File: config.mk
export PLATFORM = ihp-sg13g2
export DESIGN_NAME = memory_in_arbiter
export DESIGN_NICKNAME = d
export VERILOG_FILES = /design/src/rtl/memory_in_arbiter.sv
export SDC_FILE = /design/constraint.sdc
export NUM_CORES = 1
export LEC_CHECK = 0
export BUFFER_PORTS_ARGS = -buffer_cell sg13g2_buf_2
export CAP_MARGIN = 10
export CORE_MARGIN = 25
export CORE_UTILIZATION = 35
export DETAILED_ROUTE_END_ITERATION = 8
export GPL_TIMING_DRIVEN = 0
export PLACE_DENSITY = 0.66
export SKIP_LAST_GASP = 1
export SLEW_MARGIN = 20
export SYNTH_ARGS = -nofsm -noshare
export SYNTH_HDL_FRONTEND = slang
export SYNTH_SLANG_ARGS = --single-unit
File: constraint.sdc
create_clock -name clk -period 1.1 [get_ports clk]
set_input_delay 0.055 -clock clk [delete_from_list [all_inputs] [get_ports clk]]
set_output_delay 0.055 -clock clk [all_outputs]
set_load 0.02 [all_outputs]
File: src/rtl/memory_in_arbiter.sv
// Request-side memory arbiter: grants cache or instruction fetch, then runs a 4-phase req/ack to memory.
// Optional MEM_ARB_ROUND_ROBIN_EN alternates tie winners; without it instruction fetch always wins ties.
module memory_in_arbiter #(
    parameter int DATA_W         = 16,
    parameter int TIMEOUT_CYCLES = 255
) (
    input  logic              clk,
    input  logic              rst_n,
    input  logic              instr_req,
    input  logic [DATA_W-1:0] instr_in,
    output logic              instr_ack,
    input  logic              cache_req,
    input  logic [DATA_W-1:0] cache_in,
    output logic              cache_ack,
    output logic [DATA_W-1:0] mem_out,
    output logic              mem_req,
    input  logic              mem_ack,
    output logic [1:0]        PH0,
    output logic [1:0]        PH1,
    output logic              timeout_err
);

    localparam int CNT_W = (TIMEOUT_CYCLES > 0) ? $clog2(TIMEOUT_CYCLES + 1) : 1;
    localparam logic [CNT_W-1:0] CNT_MAX   = {CNT_W{1'b1}};
    localparam logic [CNT_W-1:0] CNT_LIMIT = CNT_W'(TIMEOUT_CYCLES);
    localparam logic [1:0] PH_ACTIVE = 2'b10;
    localparam logic [1:0] PH_IDLE   = 2'b01;

    typedef enum logic [2:0] {
        S_IDLE  = 3'd0,
        S_SETUP = 3'd1,
        S_REQ   = 3'd2,
        S_REL   = 3'd3,
        S_DONE  = 3'd4
    } state_t;

    typedef enum logic {
        GNT_INSTR = 1'b0,
        GNT_CACHE = 1'b1
    } gnt_t;

    state_t            state_q, state_d;
    gnt_t              grant_q, grant_d;
    logic [DATA_W-1:0] mem_out_q, mem_out_d;
    logic              mem_req_q, mem_req_d;
    logic              instr_ack_q, instr_ack_d;
    logic              cache_ack_q, cache_ack_d;
    logic              timeout_err_q, timeout_err_d;
    logic              rel_hold_q, rel_hold_d;
    logic [1:0]        ph0_q, ph0_d;
    logic [1:0]        ph1_q, ph1_d;
    logic [CNT_W-1:0]  cnt_q, cnt_d;
    logic [CNT_W-1:0]  cnt_inc_s;
    logic              timeout_hit_s;
    logic              pick_cache_s;
    logic              owner_released_s;
`ifdef MEM_ARB_ROUND_ROBIN_EN
    gnt_t              last_grant_q, last_grant_d;
`endif

    // Winner selection for the IDLE grant
    always_comb begin
        pick_cache_s = 1'b0;
        if (instr_req && cache_req) begin
`ifdef MEM_ARB_ROUND_ROBIN_EN
            pick_cache_s = (last_grant_q == GNT_INSTR);
`else
            pick_cache_s = 1'b0;
`endif
        end else if (cache_req) begin
            pick_cache_s = 1'b1;
        end else begin
            pick_cache_s = 1'b0;
        end
    end

    // Saturating timeout counter increment and abort detection
    always_comb begin
        if (cnt_q == CNT_MAX) begin
            cnt_inc_s = cnt_q;
        end else begin
            cnt_inc_s = cnt_q + CNT_W'(1);
        end
        timeout_hit_s    = (TIMEOUT_CYCLES != 0) && (cnt_inc_s == CNT_LIMIT);
        owner_released_s = (grant_q == GNT_CACHE) ? !cache_req : !instr_req;
    end

    // Next-state and registered-output logic
    always_comb begin
        state_d       = state_q;
        grant_d       = grant_q;
        mem_out_d     = mem_out_q;
        mem_req_d     = mem_req_q;
        instr_ack_d   = instr_ack_q;
        cache_ack_d   = cache_ack_q;
        timeout_err_d = 1'b0;
        rel_hold_d    = rel_hold_q;
        ph0_d         = ph0_q;
        ph1_d         = ph1_q;
        cnt_d         = cnt_q;
`ifdef MEM_ARB_ROUND_ROBIN_EN
        last_grant_d  = last_grant_q;
`endif
        case (state_q)
            S_IDLE: begin
                if ((instr_req || cache_req) && !mem_ack) begin
                    state_d = S_SETUP;
                    if (pick_cache_s) begin
                        grant_d   = GNT_CACHE;
                        mem_out_d = cache_in;
                        ph0_d     = PH_IDLE;
                        ph1_d     = PH_ACTIVE;
                    end else begin
                        grant_d   = GNT_INSTR;
                        mem_out_d = instr_in;
                        ph0_d     = PH_ACTIVE;
                        ph1_d     = PH_IDLE;
                    end
`ifdef MEM_ARB_ROUND_ROBIN_EN
                    last_grant_d = pick_cache_s ? GNT_CACHE : GNT_INSTR;
`endif
                end else begin
                    state_d = S_IDLE;
                end
            end
            S_SETUP: begin
                mem_req_d = 1'b1;
                cnt_d     = '0;
                state_d   = S_REQ;
            end
            S_REQ: begin
                cnt_d = cnt_inc_s;
                if (timeout_hit_s) begin
                    timeout_err_d = 1'b1;
                    mem_req_d     = 1'b0;
                    mem_out_d     = '0;
                    ph0_d         = PH_IDLE;
                    ph1_d         = PH_IDLE;
                    cnt_d         = '0;
                    state_d       = S_IDLE;
                end else if (mem_ack) begin
                    mem_req_d  = 1'b0;
                    rel_hold_d = 1'b1;
                    state_d    = S_REL;
                end else begin
                    state_d = S_REQ;
                end
            end
            S_REL: begin
                // rel_hold_q spaces the requester ack two cycles past the mem_req fall
                cnt_d      = cnt_inc_s;
                rel_hold_d = 1'b0;
                if (timeout_hit_s) begin
                    timeout_err_d = 1'b1;
                    mem_req_d     = 1'b0;
                    mem_out_d     = '0;
                    ph0_d         = PH_IDLE;
                    ph1_d         = PH_IDLE;
                    cnt_d         = '0;
                    state_d       = S_IDLE;
                end else if (!mem_ack && !rel_hold_q) begin
                    mem_out_d = '0;
                    ph0_d     = PH_IDLE;
                    ph1_d     = PH_IDLE;
                    if (grant_q == GNT_CACHE) begin
                        cache_ack_d = 1'b1;
                    end else begin
                        instr_ack_d = 1'b1;
                    end
                    state_d = S_DONE;
                end else begin
                    state_d = S_REL;
                end
            end
            S_DONE: begin
                if (owner_released_s) begin
                    instr_ack_d = 1'b0;
                    cache_ack_d = 1'b0;
                    state_d     = S_IDLE;
                end else begin
                    state_d = S_DONE;
                end
            end
            default: begin
                state_d     = S_IDLE;
                mem_req_d   = 1'b0;
                mem_out_d   = '0;
                instr_ack_d = 1'b0;
                cache_ack_d = 1'b0;
                ph0_d       = PH_IDLE;
                ph1_d       = PH_IDLE;
                cnt_d       = '0;
            end
        endcase
    end

    // State and output registers with synchronous active-low reset
    always_ff @(posedge clk) begin
        if (!rst_n) begin
            state_q       <= S_IDLE;
            grant_q       <= GNT_INSTR;
            mem_out_q     <= '0;
            mem_req_q     <= 1'b0;
            instr_ack_q   <= 1'b0;
            cache_ack_q   <= 1'b0;
            timeout_err_q <= 1'b0;
            rel_hold_q    <= 1'b0;
            ph0_q         <= PH_IDLE;
            ph1_q         <= PH_IDLE;
            cnt_q         <= '0;
`ifdef MEM_ARB_ROUND_ROBIN_EN
            last_grant_q  <= GNT_CACHE;
`endif
        end else begin
            state_q       <= state_d;
            grant_q       <= grant_d;
            mem_out_q     <= mem_out_d;
            mem_req_q     <= mem_req_d;
            instr_ack_q   <= instr_ack_d;
            cache_ack_q   <= cache_ack_d;
            timeout_err_q <= timeout_err_d;
            rel_hold_q    <= rel_hold_d;
            ph0_q         <= ph0_d;
            ph1_q         <= ph1_d;
            cnt_q         <= cnt_d;
`ifdef MEM_ARB_ROUND_ROBIN_EN
            last_grant_q  <= last_grant_d;
`endif
        end
    end

    assign mem_out     = mem_out_q;
    assign mem_req     = mem_req_q;
    assign instr_ack   = instr_ack_q;
    assign cache_ack   = cache_ack_q;
    assign PH0         = ph0_q;
    assign PH1         = ph1_q;
    assign timeout_err = timeout_err_q;

endmodule

File: ihp-sg13g2_excerpts/config.mk
# Some lines of ihp-sg13g2/config.mk
# The design's config.mk overrides what is set with ?=.
export DONT_USE_CELLS += \
sg13g2_lgcp_1 \
sg13g2_sighold \
sg13g2_slgcp_1 \
sg13g2_dfrbp_2
export CORE_MARGIN ?= 17.5
export PLACE_DENSITY ?= 0.65
export MIN_ROUTING_LAYER    ?= Metal2
export MAX_ROUTING_LAYER    ?= Metal5
File: ihp-sg13g2_excerpts/tech.lef
# Some lines of ihp-sg13g2/lef/sg13g2_tech.lef
LAYER Metal2
  TYPE ROUTING ;
  DIRECTION VERTICAL ;
  PITCH 0.48 ;
  WIDTH 0.20 ;
END Metal2
LAYER Metal3
  TYPE ROUTING ;
  DIRECTION HORIZONTAL ;
  PITCH 0.42 ;
  WIDTH 0.20 ;
END Metal3
LAYER Metal4
  TYPE ROUTING ;
  DIRECTION VERTICAL ;
  PITCH 0.48 ;
  WIDTH 0.20 ;
END Metal4
LAYER Metal5
  TYPE ROUTING ;
  DIRECTION HORIZONTAL ;
  PITCH 0.42 ;
  WIDTH 0.20 ;
END Metal5
# Some lines of ihp-sg13g2/lef/sg13g2_stdcell.lef
SITE CoreSite
  CLASS CORE ;
  SIZE 0.48 BY 3.78 ;
END CoreSite
File: ihp-sg13g2_excerpts/setRC.tcl
# Some lines of ihp-sg13g2/setRC.tcl
# Resistance in kohm and capacitance in pF, per um of wire. Final timing uses extracted values instead.
set_layer_rc -layer Metal2 -resistance 2.53519E-03 -capacitance 1.69121E-04
set_layer_rc -layer Metal3 -resistance 1.54329E-03 -capacitance 1.82832E-04
set_layer_rc -layer Metal4 -resistance 6.31424E-04 -capacitance 1.66454E-04
set_layer_rc -layer Metal5 -resistance 6.84051E-04 -capacitance 8.57431E-05
set_wire_rc -signal -resistance 2.07259E-03 -capacitance 1.73072E-04
set_wire_rc -clock -resistance 2.48603E-03 -capacitance 1.44812E-04
File: ihp-sg13g2_excerpts/cells.lib
/* An excerpt, not the whole library; the values are those that the flow read. Cells: for some kinds
   of gate, the type with the most total area after synthesis of run 1. Some cells of the worst
   setup path after synthesis of run 1 are included. Delay tables are given for some arcs of that
   path. Of an arc's conditions, only those that set its delay on the path are kept. Further tables
   are examples, with their first few index points only. Other cells, attributes and tables are
   omitted. */
/* ihp-sg13g2/lib/sg13g2_stdcell_typ_1p20V_25C.lib */
library (sg13g2_stdcell_typ_1p20V_25C) {
  delay_model : table_lookup;
  capacitive_load_unit (1,pf);
  leakage_power_unit : "1pW";
  time_unit : "1ns";
  voltage_unit : "1V";
  nom_temperature : 25;
  nom_voltage : 1.2;
  operating_conditions (sg13g2_stdcell_typ_1p20V_25C) {
    process : 1;
    temperature : 25;
    voltage : 1.2;
  }
  lu_table_template (TIMING_DELAY_7x7ds1) {
    variable_1 : input_net_transition;
    variable_2 : total_output_net_capacitance;
  }
  power_lut_template (passive_POWER_7x1ds1) {
    variable_1 : input_transition_time;
  }
  cell (sg13g2_buf_2) {
    area : 9.072;
    pin (X) {
      direction : "output";
      function : "A";
      timing () {
        related_pin : "A";
        timing_sense : positive_unate;
        timing_type : combinational;
        cell_rise (TIMING_DELAY_7x7ds1) {
          index_1 ("0.0186, 0.0966, 0.174, 0.3294, 0.6408, 1.263, 2.5074");
          index_2 ("0.001, 0.0468, 0.078, 0.1296, 0.216, 0.36, 0.6");
          values ( \
            "0.0560683, 0.126202, 0.169967, 0.241918, 0.362315, 0.562233, 0.895548", \
            "0.0935084, 0.164723, 0.20844, 0.280341, 0.400506, 0.601202, 0.934418", \
            "0.117733, 0.190429, 0.234213, 0.306203, 0.42641, 0.626761, 0.960431", \
            "0.152792, 0.229717, 0.272788, 0.344359, 0.46425, 0.664215, 0.997503", \
            "0.200937, 0.287749, 0.330368, 0.401223, 0.520785, 0.719891, 1.05289", \
            "0.26609, 0.368462, 0.411913, 0.48229, 0.601108, 0.800279, 1.13212", \
            "0.354724, 0.48041, 0.528316, 0.600564, 0.719995, 0.917843, 1.24889" \
          );
        }
      }
    }
    pin (A) {
      direction : "input";
      capacitance : 0.00261926;
    }
  }
  cell (sg13g2_dfrbpq_1) {
    area : 48.9888;
    cell_leakage_power : 510.516;
    pin (Q) {
      direction : "output";
      function : "IQ";
    }
    pin (CLK) {
      direction : "input";
      capacitance : 0.00276968;
      internal_power () {
        rise_power (passive_POWER_7x1ds1) {
          index_1 ("0.0186, 0.0966, 0.174");
          values ( \
            "0.0110468, 0.0106605, 0.0106869" \
          );
        }
      }
    }
    pin (D) {
      direction : "input";
      capacitance : 0.00141962;
    }
    pin (RESET_B) {
      direction : "input";
      capacitance : 0.00508666;
    }
    ff (IQ,IQN) {
      clear : "RESET_B'";
      clocked_on : "CLK";
      next_state : "D";
    }
  }
  cell (sg13g2_mux2_1) {
    area : 18.144;
    cell_leakage_power : 246.339;
    pin (X) {
      direction : "output";
      function : "(!S*A0)+(S*A1)";
      timing () {
        related_pin : "S";
        timing_sense : negative_unate;
        timing_type : combinational;
        when : "(A0 * !A1)";
        cell_rise (TIMING_DELAY_7x7ds1) {
          index_1 ("0.0186, 0.0966, 0.174, 0.3294, 0.6408, 1.263, 2.5074");
          index_2 ("0.001, 0.0234, 0.039, 0.0648, 0.108, 0.18, 0.3");
          values ( \
            "0.115562, 0.184804, 0.228487, 0.300162, 0.420002, 0.619189, 0.950864", \
            "0.148863, 0.218209, 0.261906, 0.333675, 0.453421, 0.652689, 0.984593", \
            "0.169573, 0.238893, 0.282511, 0.354227, 0.473924, 0.673092, 1.00505", \
            "0.198968, 0.268352, 0.312032, 0.383808, 0.503451, 0.702602, 1.03451", \
            "0.239616, 0.309238, 0.352924, 0.424786, 0.544443, 0.743686, 1.07545", \
            "0.291374, 0.361519, 0.405289, 0.477068, 0.596893, 0.796155, 1.12786", \
            "0.354329, 0.426147, 0.46997, 0.541779, 0.661602, 0.861093, 1.19323" \
          );
        }
      }
    }
    pin (A0) {
      direction : "input";
      capacitance : 0.00278055;
    }
    pin (A1) {
      direction : "input";
      capacitance : 0.00288461;
    }
    pin (S) {
      direction : "input";
      capacitance : 0.00505031;
    }
  }
  cell (sg13g2_nand3_1) {
    area : 9.072;
    cell_leakage_power : 87.1848;
    pin (Y) {
      direction : "output";
      function : "!(A*B*C)";
    }
    pin (A) {
      direction : "input";
      capacitance : 0.00287977;
    }
    pin (B) {
      direction : "input";
      capacitance : 0.00300949;
    }
    pin (C) {
      direction : "input";
      capacitance : 0.00297917;
    }
  }
}
### The excerpt's cells in the synthesized netlist of run 1

Instances and area
* dfrbpq_1: number 37, total area 1812.6 µm²
* nand3_1: number 42, total area 381.0 µm²
* mux2_1: number 20, total area 362.9 µm²
* buf_2: number 4, total area 36.3 µm²
* other types (30): number 143, total area 1464.2 µm²
* total: number 246, total area 4057.0 µm²

### Slew, load and delay along the worst setup path after synthesis of run 1

Ideal clock, no wire load.

* path type: register to register
* launch clock arrival: 0.0000 ns

Arcs
* dfrbpq_1: pins CLK -> Q, edge in and out rise -> rise, input transition 0.0000 ns, fanout 7, output load 0.0208 pF, cell delay 0.2050 ns, arrival at the output 0.2050 ns
* and4_1: pins B -> X, edge in and out rise -> rise, input transition 0.0933 ns, fanout 1, output load 0.0027 pF, cell delay 0.1620 ns, arrival at the output 0.3670 ns
* buf_2: pins A -> X, edge in and out rise -> rise, input transition 0.0385 ns, fanout 6, output load 0.0213 pF, cell delay 0.0968 ns, arrival at the output 0.4638 ns
* a221oi_1: pins A2 -> Y, edge in and out rise -> fall, input transition 0.0550 ns, fanout 1, output load 0.0027 pF, cell delay 0.0784 ns, arrival at the output 0.5422 ns
* a21o_2: pins B1 -> X, edge in and out fall -> fall, input transition 0.0695 ns, fanout 3, output load 0.0218 pF, cell delay 0.1733 ns, arrival at the output 0.7156 ns
* buf_8: pins A -> X, edge in and out fall -> fall, input transition 0.0588 ns, fanout 10, output load 0.0500 pF, cell delay 0.0996 ns, arrival at the output 0.8152 ns
* mux2_1: pins S -> X, edge in and out fall -> rise, input transition 0.0353 ns, fanout 1, output load 0.0014 pF, cell delay 0.1239 ns, arrival at the output 0.9392 ns

* data arrival time: 0.9392 ns
* data required time: 0.9823 ns
* path slack: 0.0431 ns

==> results of run 1 <==
## kinds of logic after synthesis
kind of cell	share of synthesized area, %
and+or+nand+nor	24.02
AOI/OAI and AO/OA	13.01
DFF	44.68
buffers and inverters	9.168
muxes	8.945
other	0.1789
## report_power, final
part	internal (µW)	switching [µW]	total (µW)
registers	1920	32.4	1960
logic	455	340	795
clock network	308	315	623
## how the worst max path moves through the flow
stage                                           to  slack [ns]
after floorplan           mem_out[10]$_SDFFE_PN0P_        0.04
after global placement         PH1[0]$_SDFFE_PN1P_       -0.14
after detailed placement       PH1[0]$_SDFFE_PN1P_       -0.55
after CTS                      PH1[0]$_SDFFE_PN1P_       -0.02
after global routing       mem_out[3]$_SDFFE_PN0P_       -0.06
final                          PH1[0]$_SDFFE_PN1P_       0.003
## stage by stage
stage | setup WS [ns] | total power, µW | TNS [ns]
2_1_floorplan | 0.04313 | 2370 | 0
3_3_place_gp | -0.1367 | 2548 | -2.151
3_5_place_dp | -0.5467 | 2582 | -11.07
4_1_cts | -0.02469 | 3358 | -0.3487
5_1_grt | -0.06496 | 3523 | -1.113
6_report | 0.002630 | 3375 | 0
## registers in the layout (all words and copies together) (netlist names)
register     cells
rel_hold_q       1
state_q          3
grant_q          1
instr_ack        1
cnt_q            8
PH1              2
PH0              2
mem_out         16
mem_req          1
timeout_err      1
cache_ack        1
## metal layers
| layer | vias up | global-route usage (%) | wire length, µm |
|---|---|---|---|
| Metal1 | 1169 | - | - |
| Metal2 | 986 | 13.87 | 5163 |
| Metal3 | 46 | 8.864 | 4293 |
| Metal4 | 0 | 0 | 234 |
| Metal5 | - | 0 | 0 |
## repair_timing
item,in CTS,in global routing
resized for setup,42,15
pin swaps,15,7
endpoints found under the setup margin,32,26
setup buffers,18,10
endpoints found under the hold margin,0,0
## cells in the final DEF, fill, tap and decap left out
| cell type | count |
|---|---|
| nand4_1 | 6 |
| mux2_1 | 20 |
| a21o_1 | 3 |
| a221oi_1 | 6 |
| buf_2 | 68 |
| a21o_2 | 1 |
| buf_4 | 11 |
| or2_1 | 1 |
| nand2b_1 | 6 |
| and2_1 | 19 |
| nor4_1 | 1 |
| nand2b_2 | 1 |
| buf_16 | 8 |
| buf_8 | 9 |
| nor3_1 | 7 |
| dfrbpq_2 | 10 |
| tiehi | 37 |
| a21oi_1 | 27 |
| and4_2 | 1 |
| a21oi_2 | 5 |
| nor2b_1 | 3 |
| or3_1 | 1 |
| or4_1 | 1 |
| or2_2 | 1 |
| nor2_1 | 6 |
| inv_1 | 12 |
| a22oi_1 | 1 |
| inv_2 | 3 |
| nor3_2 | 1 |
| and3_1 | 1 |
| buf_1 | 33 |
| dfrbpq_1 | 27 |
| nand2_1 | 7 |
| o21ai_1 | 9 |
| nand3_1 | 42 |
## worst max-delay path: stages, from the launching register on
cell and delay, ns:
dfrbpq_2 0.20, and3_1 0.14, buf_8 0.09, a221oi_1 0.07, a21o_2 0.18, buf_8 0.09
buf_16 0.08, mux2_1 0.13
## final cells by class
cell class	count	area share, %
Buffer	16	5.027
Clock buffer	9	2.305
Clock inverter	3	0.2882
Inverter	12	1.249
Multi-Input combinational cell	177	33.33
Sequential cell	37	32.31
Tie cell	37	4.739
Timing Repair Buffer	104	20.75
==> metrics, run 1 <==
end-of-flow core utilization=50.02%; PortBufs=60; count of fill cells added during filler insertion=675; share of the synthesized area in the top cell type=44.68%; maximum number of pins on one net before global-route repair=9; estimated wirelength of the detail-placed design=7511 µm; largest buffer count on any clock path=2; overall die height=157.7 µm; Finished Cell Area=5666 µm²; total detailed-routing wirelength=9691 µm; critical hold path startpoint=mem_ack; worst supply voltage drop on vdd=4.364 mV; total setup violations reported at the end of the flow=0; placer's final routability congestion estimate=0.5289; maxcap violations=0; leakage power=0.3898 µW; Placement Rows=28; number of distinct library cells after synthesis=34; DRC Markers=0; Cells after Synth=246; synthesis-to-finish area growth=39.67%; transition time of the tightest slew-check pin=0.2623 ns; setup slack of the worst register-to-register path=0.003 ns; Worst Setup SP=cnt_q[5]$_SDFFE_PN0N_; global-route wire length before repair=15080 µm; Netlist Area Pre-Place=4057 µm²; ANT nets after route=0; clock net sink count=37; worst min-delay path class=in2reg; status=complete, no violations; Synth Register Bits=37; largest area contributor in the synthesized netlist=dfrbpq_1; time the worst path needs with I/O delays and setup=1.097 ns; multi-input gate area in the final layout=1889 µm²; startpoint of the worst register-to-register path=cnt_q[5]$_SDFFE_PN0N_; worst reg2reg path depth=7; starting density of the core=35.81%; initial antenna violation count=0; via count of the first global-routing pass=2331; total routing usage reported by global routing=5.542%; total area of sequential cells=1831 µm²; count of H-tree levels built during CTS=3; Clk Tree Root Cell=buf_4; standard cell core area=11330 µm²; sequential area share after synthesis=44.68%; nature of the critical path endpoint=flip-flop; TritonCTS clock tree=done; Top Ports=61; Remaining Overflow, GRT=0; Tapcell Cnt=0; ratio of final minimum period to clock period=99.76%; Cells on Worst Hold Path=3; number of instances in the placed design=359; worst hold path endpoint=rel_hold_q$_SDFFE_PN0P_; number of max-fanout violations in the final report=0; worst clock skew=0.008796 ns; RSZ-0062 raised after global routing=true; Crit Path Max Fanout=8; max-slew headroom at the worst pin=89.54%; number of iterations in the first detailed-routing pass=4; final-layout worst hold slack=0.06333 ns; main area contributors after synthesis=dfrbpq_1 (45%), nand3_1 (9.4%), mux2_1 (8.9%); WP data required=1.20 ns; via total after detailed routing=2201; most used flip-flop cell after synthesis=dfrbpq_1; most numerous cell types in the synthesized netlist=nand3_1 (42), dfrbpq_1 (37), a21oi_1 (31); Vias per Instance=5.572; Crit path arrival time=1.20 ns; maximum clock rate=911.3 MHz; startpoint kind of the worst setup timing path=flip-flop; most frequent cell after synthesis=nand3_1; Chip Width=157.7 µm; FF-to-FF End=PH1[0]$_SDFFE_PN1P_; post-route insts no fill=395; total CTS buffers=9; final layout net count=431; proportion of layout cells with a drive suffix above 1=30.13%; clock slew seen by the registers of the worst setup and hold paths=0.05 ns; number of hold buffers added after cts=0; DR WL/cell=24.53 µm; fin. max-slew vios=0; pwr/cell area=595.5 nW/µm²; overall die area=24860 µm²; Placed Instance Area=4986 µm²; number of diodes=0; number of hold violations in the final report=0; Worst Path Class, Setup=reg2reg; syn_area_per_cell=16.49 µm²; Worst-Skew Late Latency=0.23 ns; yosys synthesis warning count=1; detailed router's first-iteration violation count=110
Note: power is estimated with default switching activity, not from simulation.
==> run 2: changes to the inputs <==
--- a/config.mk
+++ b/config.mk
@@ -5,15 +5,18 @@
 export SDC_FILE = /design/constraint.sdc
 export NUM_CORES = 1
 export LEC_CHECK = 0
+export ABC_AREA = 1
 export BUFFER_PORTS_ARGS = -buffer_cell sg13g2_buf_2
 export CAP_MARGIN = 10
+export CELL_PAD_IN_SITES_DETAIL_PLACEMENT = 1
+export CELL_PAD_IN_SITES_GLOBAL_PLACEMENT = 1
 export CORE_MARGIN = 25
 export CORE_UTILIZATION = 35
 export DETAILED_ROUTE_END_ITERATION = 8
 export GPL_TIMING_DRIVEN = 0
-export PLACE_DENSITY = 0.66
+export PLACE_DENSITY = 0.83
 export SKIP_LAST_GASP = 1
-export SLEW_MARGIN = 20
+export SLEW_MARGIN = 10
 export SYNTH_ARGS = -nofsm -noshare
 export SYNTH_HDL_FRONTEND = slang
 export SYNTH_SLANG_ARGS = --single-unit
==> run 2 against run 1 <==
The run now ends with setup timing unresolved; highest routed layer is now Metal5; synthesized cell count increased by 4.9%; clock power increased by 14%; critical endpoint is now mem_out[8]$_SDFFE_PN0P_; largest cell class is now sequential cells; sequential share of layout area down 1.3 points; fmax is 42% lower; critical path depth up 8.
==> metrics, run 2 <==
syn_area_per_cell=14.25 µm² (was 16.49 µm²); sequential group share of total power=54.0% (was 58.0%); Placement Rows=26 (was 28); maximum number of pins on one net before global-route repair=9 (unchanged); multiplexer share of the synthesized area=0% (was 8.945%); count of H-tree levels built during CTS=3 (unchanged); status=complete, but fails checks (was complete, no violations); total routing usage reported by global routing=7.211% (was 5.542%); number of diodes=0 (unchanged); clock net sink count=37 (unchanged); sum of negative setup slack=-24.60 ns (was 0 ns); ratio of final minimum period to clock period=172.1% (was 99.76%); RSZ-0062 raised after global routing=true (unchanged); fin. max-slew vios=0 (unchanged); time the worst path needs with I/O delays and setup=1.894 ns (was 1.097 ns); highest-count cells in the layout ignoring fill and taps=buf_1 (78), buf_2 (72), tiehi (37) (was buf_2 (68), nand3_1 (42), tiehi (37)); Worst-Skew Late Latency=0.23 ns (about the same); Worst Setup SP=cnt_q[0]$_SDFFE_PN0N_ (was cnt_q[5]$_SDFFE_PN0N_); Netlist Area Pre-Place=3676 µm² (was 4057 µm²); dominant combinational cell family by area after synthesis=simple AND/OR/NAND/NOR gates (unchanged); final layout net count=491 (was 431); simple-gate share of the synthesized area=29.82% (was 24.02%); FF-to-FF End=mem_out[8]$_SDFFE_PN0P_ (was PH1[0]$_SDFFE_PN1P_); detailed router's first-iteration violation count=333 (was 110); starting density of the core=36.76% (was 35.81%); total setup violations reported at the end of the flow=37 (was 0); clock slew seen by the registers of the worst setup and hold paths=0.05 ns (about the same); largest buffer count on any clock path=2 (unchanged); pwr/cell area=645.7 nW/µm² (was 595.5 nW/µm²); number of flip-flops in the largest register=16 (unchanged); count of fill cells added during filler insertion=739 (was 675); Cells after Synth=258 (was 246); number of instances in the placed design=370 (was 359); combinational fraction of design power=27.4% (was 23.6%); end-of-flow core utilization=58.93% (was 50.02%); number of distinct library cells after synthesis=22 (was 34); nature of the critical path endpoint=flip-flop (unchanged); Crit path arrival time=2.00 ns (was 1.20 ns); max-slew headroom at the worst pin=89.04% (was 89.54%); violations in the final reports=setup timing; maximum clock rate=528.1 MHz (was 911.3 MHz); overall die area=23250 µm² (was 24860 µm²); overall die height=152.5 µm (was 157.7 µm); setup slack of the worst register-to-register path=-0.79 ns (was 0.003 ns); Crit Path Max Fanout=8 (unchanged); standard cell core area=10000 µm² (was 11330 µm²); WP data required=1.21 ns (was 1.20 ns); clock network fraction of design power=18.6% (was 18.5%); Remaining Overflow, GRT=0 (unchanged); global-route wire length before repair=18720 µm (was 15080 µm); main area contributors after synthesis=dfrbpq_1 (49%), nor2_1 (10%), nand2_1 (7.9%) (was dfrbpq_1 (45%), nand3_1 (9.4%), mux2_1 (8.9%)); leakage power=0.2373 µW (was 0.3898 µW); XOR/XNOR Fraction of Synth Area=1.185% (was 0%); total detailed-routing wirelength=14260 µm (was 9691 µm); Net Sw Power=985.1 µW (was 687.1 µW); most used flip-flop cell after synthesis=dfrbpq_1 (unchanged); via count of the first global-routing pass=2624 (was 2331); largest area contributor in the synthesized netlist=dfrbpq_1 (unchanged); startpoint of the worst register-to-register path=cnt_q[0]$_SDFFE_PN0N_ (was cnt_q[5]$_SDFFE_PN0N_); DR WL/cell=31.08 µm (was 24.53 µm); Clk Tree Root Cell=buf_4 (unchanged); Synth Register Bits=37 (unchanged); proportion of layout cells with a drive suffix above 1=34.64% (was 30.13%); worst min-delay path class=in2reg (unchanged); yosys synthesis warning count=1 (unchanged); TritonCTS clock tree=done (unchanged); number of iterations in the first detailed-routing pass=5 (was 4); worst supply voltage drop on vdd=6.309 mV (was 4.364 mV); number of hold violations in the final report=0 (unchanged); startpoint kind of the worst setup timing path=flip-flop (unchanged); Worst Path Class, Setup=reg2reg (unchanged); most frequent cell after synthesis=nor2_1 (was nand3_1); post-route worst setup slack=-0.7936 ns (was 0.002630 ns); estimated wirelength of the detail-placed design=7974 µm (was 7511 µm); share of the synthesized area in compound gates (AO/OA/AOI/OAI)=13.06% (was 13.01%); P_int=2820 µW (was 2687 µW); initial antenna violation count=0 (unchanged); worst reg2reg path depth=15 (was 7); number of max-fanout violations in the final report=0 (unchanged); placer's final routability congestion estimate=0.5115 (was 0.5289); PortBufs=60 (unchanged); capture point of the critical path=mem_out[8]$_SDFFE_PN0P_ (was PH1[0]$_SDFFE_PN1P_); transition time of the tightest slew-check pin=0.2747 ns (was 0.2623 ns); share of the synthesized area in the top cell type=49.32% (was 44.68%); Sw Share=25.89% (was 20.36%); DRC Markers=0 (unchanged); Top Ports=61 (unchanged); total CTS buffers=9 (unchanged); post-route insts no fill=459 (was 395); maxcap violations=0 (unchanged); most common cell after layout, fill and taps aside=buf_1 (was buf_2); sequential area share after synthesis=49.32% (was 44.68%); worst clock skew=0.007631 ns (was 0.008796 ns); most numerous cell types in the synthesized netlist=nor2_1 (53), nand2_1 (40), dfrbpq_1 (37) (was nand3_1 (42), dfrbpq_1 (37), a21oi_1 (31)); Tapcell Cnt=0 (unchanged); Vias per Instance=5.928 (was 5.572); via total after detailed routing=2721 (was 2201); ANT nets after route=0 (unchanged); Chip Width=152.5 µm (was 157.7 µm); synthesis-to-finish area growth=60.32% (was 39.67%)
-- run 2: changes by cell type after synthesis, moves of 6 or more --
cell,previous run,this run
buf_1,6,14
nor2_1,6,53
mux2_1,20,0
a21oi_1,31,22
nand3_1,42,7
nand4_1,6,21
buf_8,7,1
and2_1,19,1
nand2_1,7,40
a22oi_1,1,17
inv_1,11,19
a221oi_1,6,0
-- run 2: logic make-up after synthesis --
logic type,count (synthesis)
compound gates,49
flops,37
buf+inv,35
other cells,1
xor+xnor,3
simple gates,133
-- run 2: worst min path at each step --
stage                        startpoint                       end  slack (ns)  cells past startpoint
3_5_place_dp   mem_out[12]$_SDFFE_PN0P_  mem_out[12]$_SDFFE_PN0P_        0.30                      2
5_1_grt                           rst_n       PH1[1]$_SDFFE_PN0P_        0.06                      3
4_1_cts                           rst_n       PH0[1]$_SDFFE_PN0P_        0.06                      3
2_1_floorplan                     rst_n       PH0[1]$_SDFFE_PN0P_        0.18                      2
6_report                          rst_n       PH1[1]$_SDFFE_PN0P_        0.07                      3
3_3_place_gp     cache_ack$_SDFFE_PN0P_    cache_ack$_SDFFE_PN0P_        0.28                      2
-- run 2: what timing repair did --
item,in CTS,in global routing
endpoints found under the setup margin,37,37
setup buffers,77,18
gates resized for setup,70,30
pin swaps,36,23
hold buffers,0,0
-- run 2: routing by layer --
layer / part of all wire [%] / track usage (%) / up-vias / routed length, µm
Metal1: - / - / 1264 / -
Metal2: 55 / 19.92 / 1297 / 7886
Metal3: 37 / 9.993 / 155 / 5324
Metal4: 7.3 / 0.09612 / 5 / 1037
Metal5: 0.11 / 0 / - / 16
-- run 2: through the flow --
stage	hold WS [ns]	area [µm²]	worst slack, ns	total power [µW]
6_report	0.07203	5893	-0.7936	3805
3_5_place_dp	0.3004	4638	-1.055	2766
2_1_floorplan	0.1790	3977	-0.4395	2470
4_1_cts	0.06328	5596	-0.5024	3626
3_3_place_gp	0.2754	4521	-0.8087	2709
5_1_grt	0.05573	5893	-0.9666	3956
-- run 2: critical path: stages (launching register included) --
cell and delay (ns):
dfrbpq_2 0.20, buf_2 0.08, nand3_1 0.17, nor3_2 0.19
nand4_1 0.15, nand2_1 0.08, nand2_2 0.06, nor2_2 0.07
nand2_2 0.11, nand3_1 0.14, nand3_1 0.17, inv_2 0.09
buf_8 0.10, buf_16 0.07, nor2_1 0.03, nor2_1 0.05
-- run 2: power groups by stage --
stage	registers, µW	clock network [µW]	logic [µW]
final	2050	708	1040
after global routing	2060	773	1120
after CTS	2050	701	877
after detailed placement	2070	0	699
after global placement	2060	0	648
after floorplan	2130	0	344
-- run 2: area by class of cell --
class	count	area (µm²)	share of cell area, %
inverter	20	110.7	1.878
multi-input combinational	185	1816	30.82
clock inverter	3	16.33	0.2771
clock buffer	13	159.7	2.709
timing repair buffer	150	1531	25.99
sequential	37	1825	30.97
tie	37	268.5	4.557
buffer	14	165.1	2.802
==> run 3: changes to the inputs <==
--- a/config.mk
+++ b/config.mk
@@ -11,10 +11,11 @@
 export CELL_PAD_IN_SITES_DETAIL_PLACEMENT = 1
 export CELL_PAD_IN_SITES_GLOBAL_PLACEMENT = 1
 export CORE_MARGIN = 25
-export CORE_UTILIZATION = 35
+export CORE_UTILIZATION = 25
 export DETAILED_ROUTE_END_ITERATION = 8
 export GPL_TIMING_DRIVEN = 0
-export PLACE_DENSITY = 0.83
+export PLACE_DENSITY = 0.64
+export SETUP_SLACK_MARGIN = 0.05
 export SKIP_LAST_GASP = 1
 export SLEW_MARGIN = 10
 export SYNTH_ARGS = -nofsm -noshare
==> run 3 against run 2 <==
Fmax is 12% higher; flip-flop and latch count stayed put; sequential share of layout area is 0.57 points higher; the flow still finishes with violations (setup timing).
==> metrics, run 3 (synthesized netlist as in run 2, its figures left out) <==
status=complete, but fails checks (unchanged); violations in the final reports=setup timing (unchanged); transition time of the tightest slew-check pin=0.2394 ns (was 0.2747 ns); post-route worst setup slack=-0.5855 ns (was -0.7936 ns); maximum clock rate=593.3 MHz (was 528.1 MHz); Net Sw Power=918.4 µW (was 985.1 µW); most common cell after layout, fill and taps aside=buf_1 (unchanged); Finished Cell Area=5786 µm² (was 5893 µm²); Top Ports=61 (unchanged); nature of the critical path endpoint=flip-flop (unchanged); number of flip-flops in the largest register=16 (unchanged); leakage power=0.5035 µW (was 0.2373 µW); master of the slowest instance on the critical path=dfrbpq_2 (unchanged); starting density of the core=26.04% (was 36.76%); P_int=2798 µW (was 2820 µW); Chip Width=171.3 µm (was 152.5 µm); Worst-Skew Late Latency=0.24 ns (was 0.23 ns); largest buffer count on any clock path=2 (unchanged); Worst Path Class, Setup=reg2reg (unchanged); CP max stage delay=0.20 ns (about the same); Crit path arrival time=1.81 ns (was 2.00 ns); Tapcell Cnt=0 (unchanged); maximum number of pins on one net before global-route repair=9 (unchanged); Clk Tree Root Cell=buf_4 (unchanged); startpoint kind of the worst setup timing path=flip-flop (unchanged); DR WL/cell=25.08 µm (was 31.08 µm); estimated wirelength of the detail-placed design=7994 µm (was 7974 µm); via count of the first global-routing pass=2548 (was 2624); Placement Rows=31 (was 26); Sw Share=24.71% (was 25.89%); maxcap violations=0 (unchanged); RSZ-0062 raised after global routing=true (unchanged); worst supply voltage drop on vdd=10.06 mV (was 6.309 mV); number of iterations in the first detailed-routing pass=4 (was 5); Metal4 wire length=165 µm (was 1037 µm); sequential group share of total power=55.0% (was 54.0%); via total after detailed routing=2337 (was 2721); synthesis-to-finish area growth=57.40% (was 60.32%); time the worst path needs with I/O delays and setup=1.686 ns (was 1.894 ns); number of diodes=0 (unchanged); DRC Markers=0 (unchanged); TritonCTS clock tree=done (unchanged); Crit Path Max Fanout=8 (unchanged); highest-count cells in the layout ignoring fill and taps=buf_1 (79), buf_2 (68), tiehi (37) (was buf_1 (78), buf_2 (72), tiehi (37)); post-route total power=3717 µW (was 3805 µW); overall die area=29330 µm² (was 23250 µm²); ratio of final minimum period to clock period=153.2% (was 172.1%); Top cell by count, worst path=nand3_1 (unchanged); total setup violations reported at the end of the flow=37 (unchanged); total detailed-routing wirelength=11390 µm (was 14260 µm); placer's final routability congestion estimate=0.5292 (was 0.5115); ANT nets after route=0 (unchanged); standard cell core area=14120 µm² (was 10000 µm²); fin. max-slew vios=0 (unchanged); amount of wire on Metal3 after detailed routing=4590 µm (was 5324 µm); number of max-fanout violations in the final report=0 (unchanged); WP data required=1.22 ns (was 1.21 ns); clock net sink count=37 (unchanged); setup slack of the worst register-to-register path=-0.59 ns (was -0.79 ns); total routing usage reported by global routing=5.304% (was 7.211%); combinational fraction of design power=26.0% (was 27.4%); PortBufs=60 (unchanged); worst min-delay path class=in2reg (unchanged); global-route wire length before repair=17090 µm (was 18720 µm); number of hold violations in the final report=0 (unchanged); worst clock skew=0.008862 ns (was 0.007631 ns); Placed Instance Area=4639 µm² (was 4638 µm²); count of H-tree levels built during CTS=3 (unchanged); final layout net count=486 (was 491); pwr/cell area=642.4 nW/µm² (was 645.7 nW/µm²); critical-path cell list=nand2_2 > nor3_2 > nand3_1 > buf_2 > inv_2 > buf_1 > nor2_2 > a21oi_2 > nor2_2 > nand2_2 > nand3_1 > nand3_1 > inv_2 > buf_8 > buf_16 > nor2_1 > nor2_1 (was buf_2 > nand3_1 > nor3_2 > nand4_1 > nand2_1 > nand2_2 > nor2_2 > nand2_2 > nand3_1 > nand3_1 > inv_2 > buf_8 > buf_16 > nor2_1 > nor2_1); detailed router's first-iteration violation count=114 (was 333); max-slew headroom at the worst pin=90.45% (was 89.04%); Remaining Overflow, GRT=0 (unchanged); total CTS buffers=9 (unchanged); clock network fraction of design power=19.0% (was 18.6%); overall die height=171.3 µm (was 152.5 µm); initial antenna violation count=0 (unchanged); proportion of layout cells with a drive suffix above 1=33.92% (was 34.64%); wl on Metal2=6631 µm (was 7886 µm); clock slew seen by the registers of the worst setup and hold paths=0.04 ns (was 0.05 ns); Vias per Instance=5.148 (was 5.928)
[run 3: changes by cell type in the layout (fill, tap and decap cells not counted), moves of 2 or more]
| cell | delta |
|---|---|
| a21oi_1 | +2 |
| a21oi_2 | -2 |
| buf_2 | -4 |
| buf_8 | -2 |
| nand2_1 | -5 |
| nand2_2 | +5 |
| nor2_1 | +2 |
| nor2_2 | -2 |
[run 3: timing repair]
action                     in CTS  in global routing
pin swaps                      24                 16
gates resized for setup        65                 25
setup buffers                  68                 17
hold buffers                    0                  0
setup endpoints to repair      37                 37
[run 3: stage by stage]
step | util [%] | hold slack, ns | cells | setup slack [ns] | setup TNS (ns)
floorplan | - | 0.1790 | 294 | -0.4395 | -10.54
global placement | 32.04 | 0.2751 | 354 | -0.8680 | -22.04
detailed placement | 32.86 | 0.2781 | 370 | -1.126 | -27.32
CTS | 39.43 | 0.07613 | 443 | -0.5284 | -17.13
global route | 40.98 | 0.07535 | 454 | -0.7285 | -23.87
finish | 40.98 | 0.09042 | 454 | -0.5855 | -18.66
[run 3: final cells by class]
class,instances,area [µm²]
Clock inverter,3,16.33
Timing Repair Buffer,144,1401
Clock buffer,13,159.7
Sequential cell,37,1825
Inverter,20,112.5
Multi-Input combinational cell,185,1814
Buffer,15,188.7
Tie cell,37,268.5
Fill cell,1065,8332
[run 3: worst max-delay path, delay by kind of cell (launching register included)]
kind	cells	cell delay, ns
flops	1	0.20
buf+inv	6	0.45
compound gates	1	0.07
simple gates	10	0.83
[run 3: final timing paths]
check,from,end,cells after the start
max,cnt_q[0]$_SDFFE_PN0N_,mem_out[9]$_SDFFE_PN0P_,17
min,rst_n,PH0[1]$_SDFFE_PN0P_,3
min reg2reg,cache_ack$_SDFFE_PN0P_,cache_ack$_SDFFE_PN0P_,2
max reg2reg,cnt_q[0]$_SDFFE_PN0N_,mem_out[9]$_SDFFE_PN0P_,17
[run 3: routing by layer]
metal   global-route usage [%]  up-vias  part of all wire, %
Metal2                   14.13     1054                   58
Metal5                       0        -                    0
Metal4                       0        0                  1.4
Metal1                       -     1257                    -
Metal3                   7.806       26                   40
[run 3: power by group through the flow]
stage                     clock [µW]  combinational, µW  sequential, µW
after global routing             796               1070            2050
final                            707                965            2050
after CTS                        732                886            2050
after floorplan                    0                345            2130
after detailed placement           0                706            2060
after global placement             0                663            2060
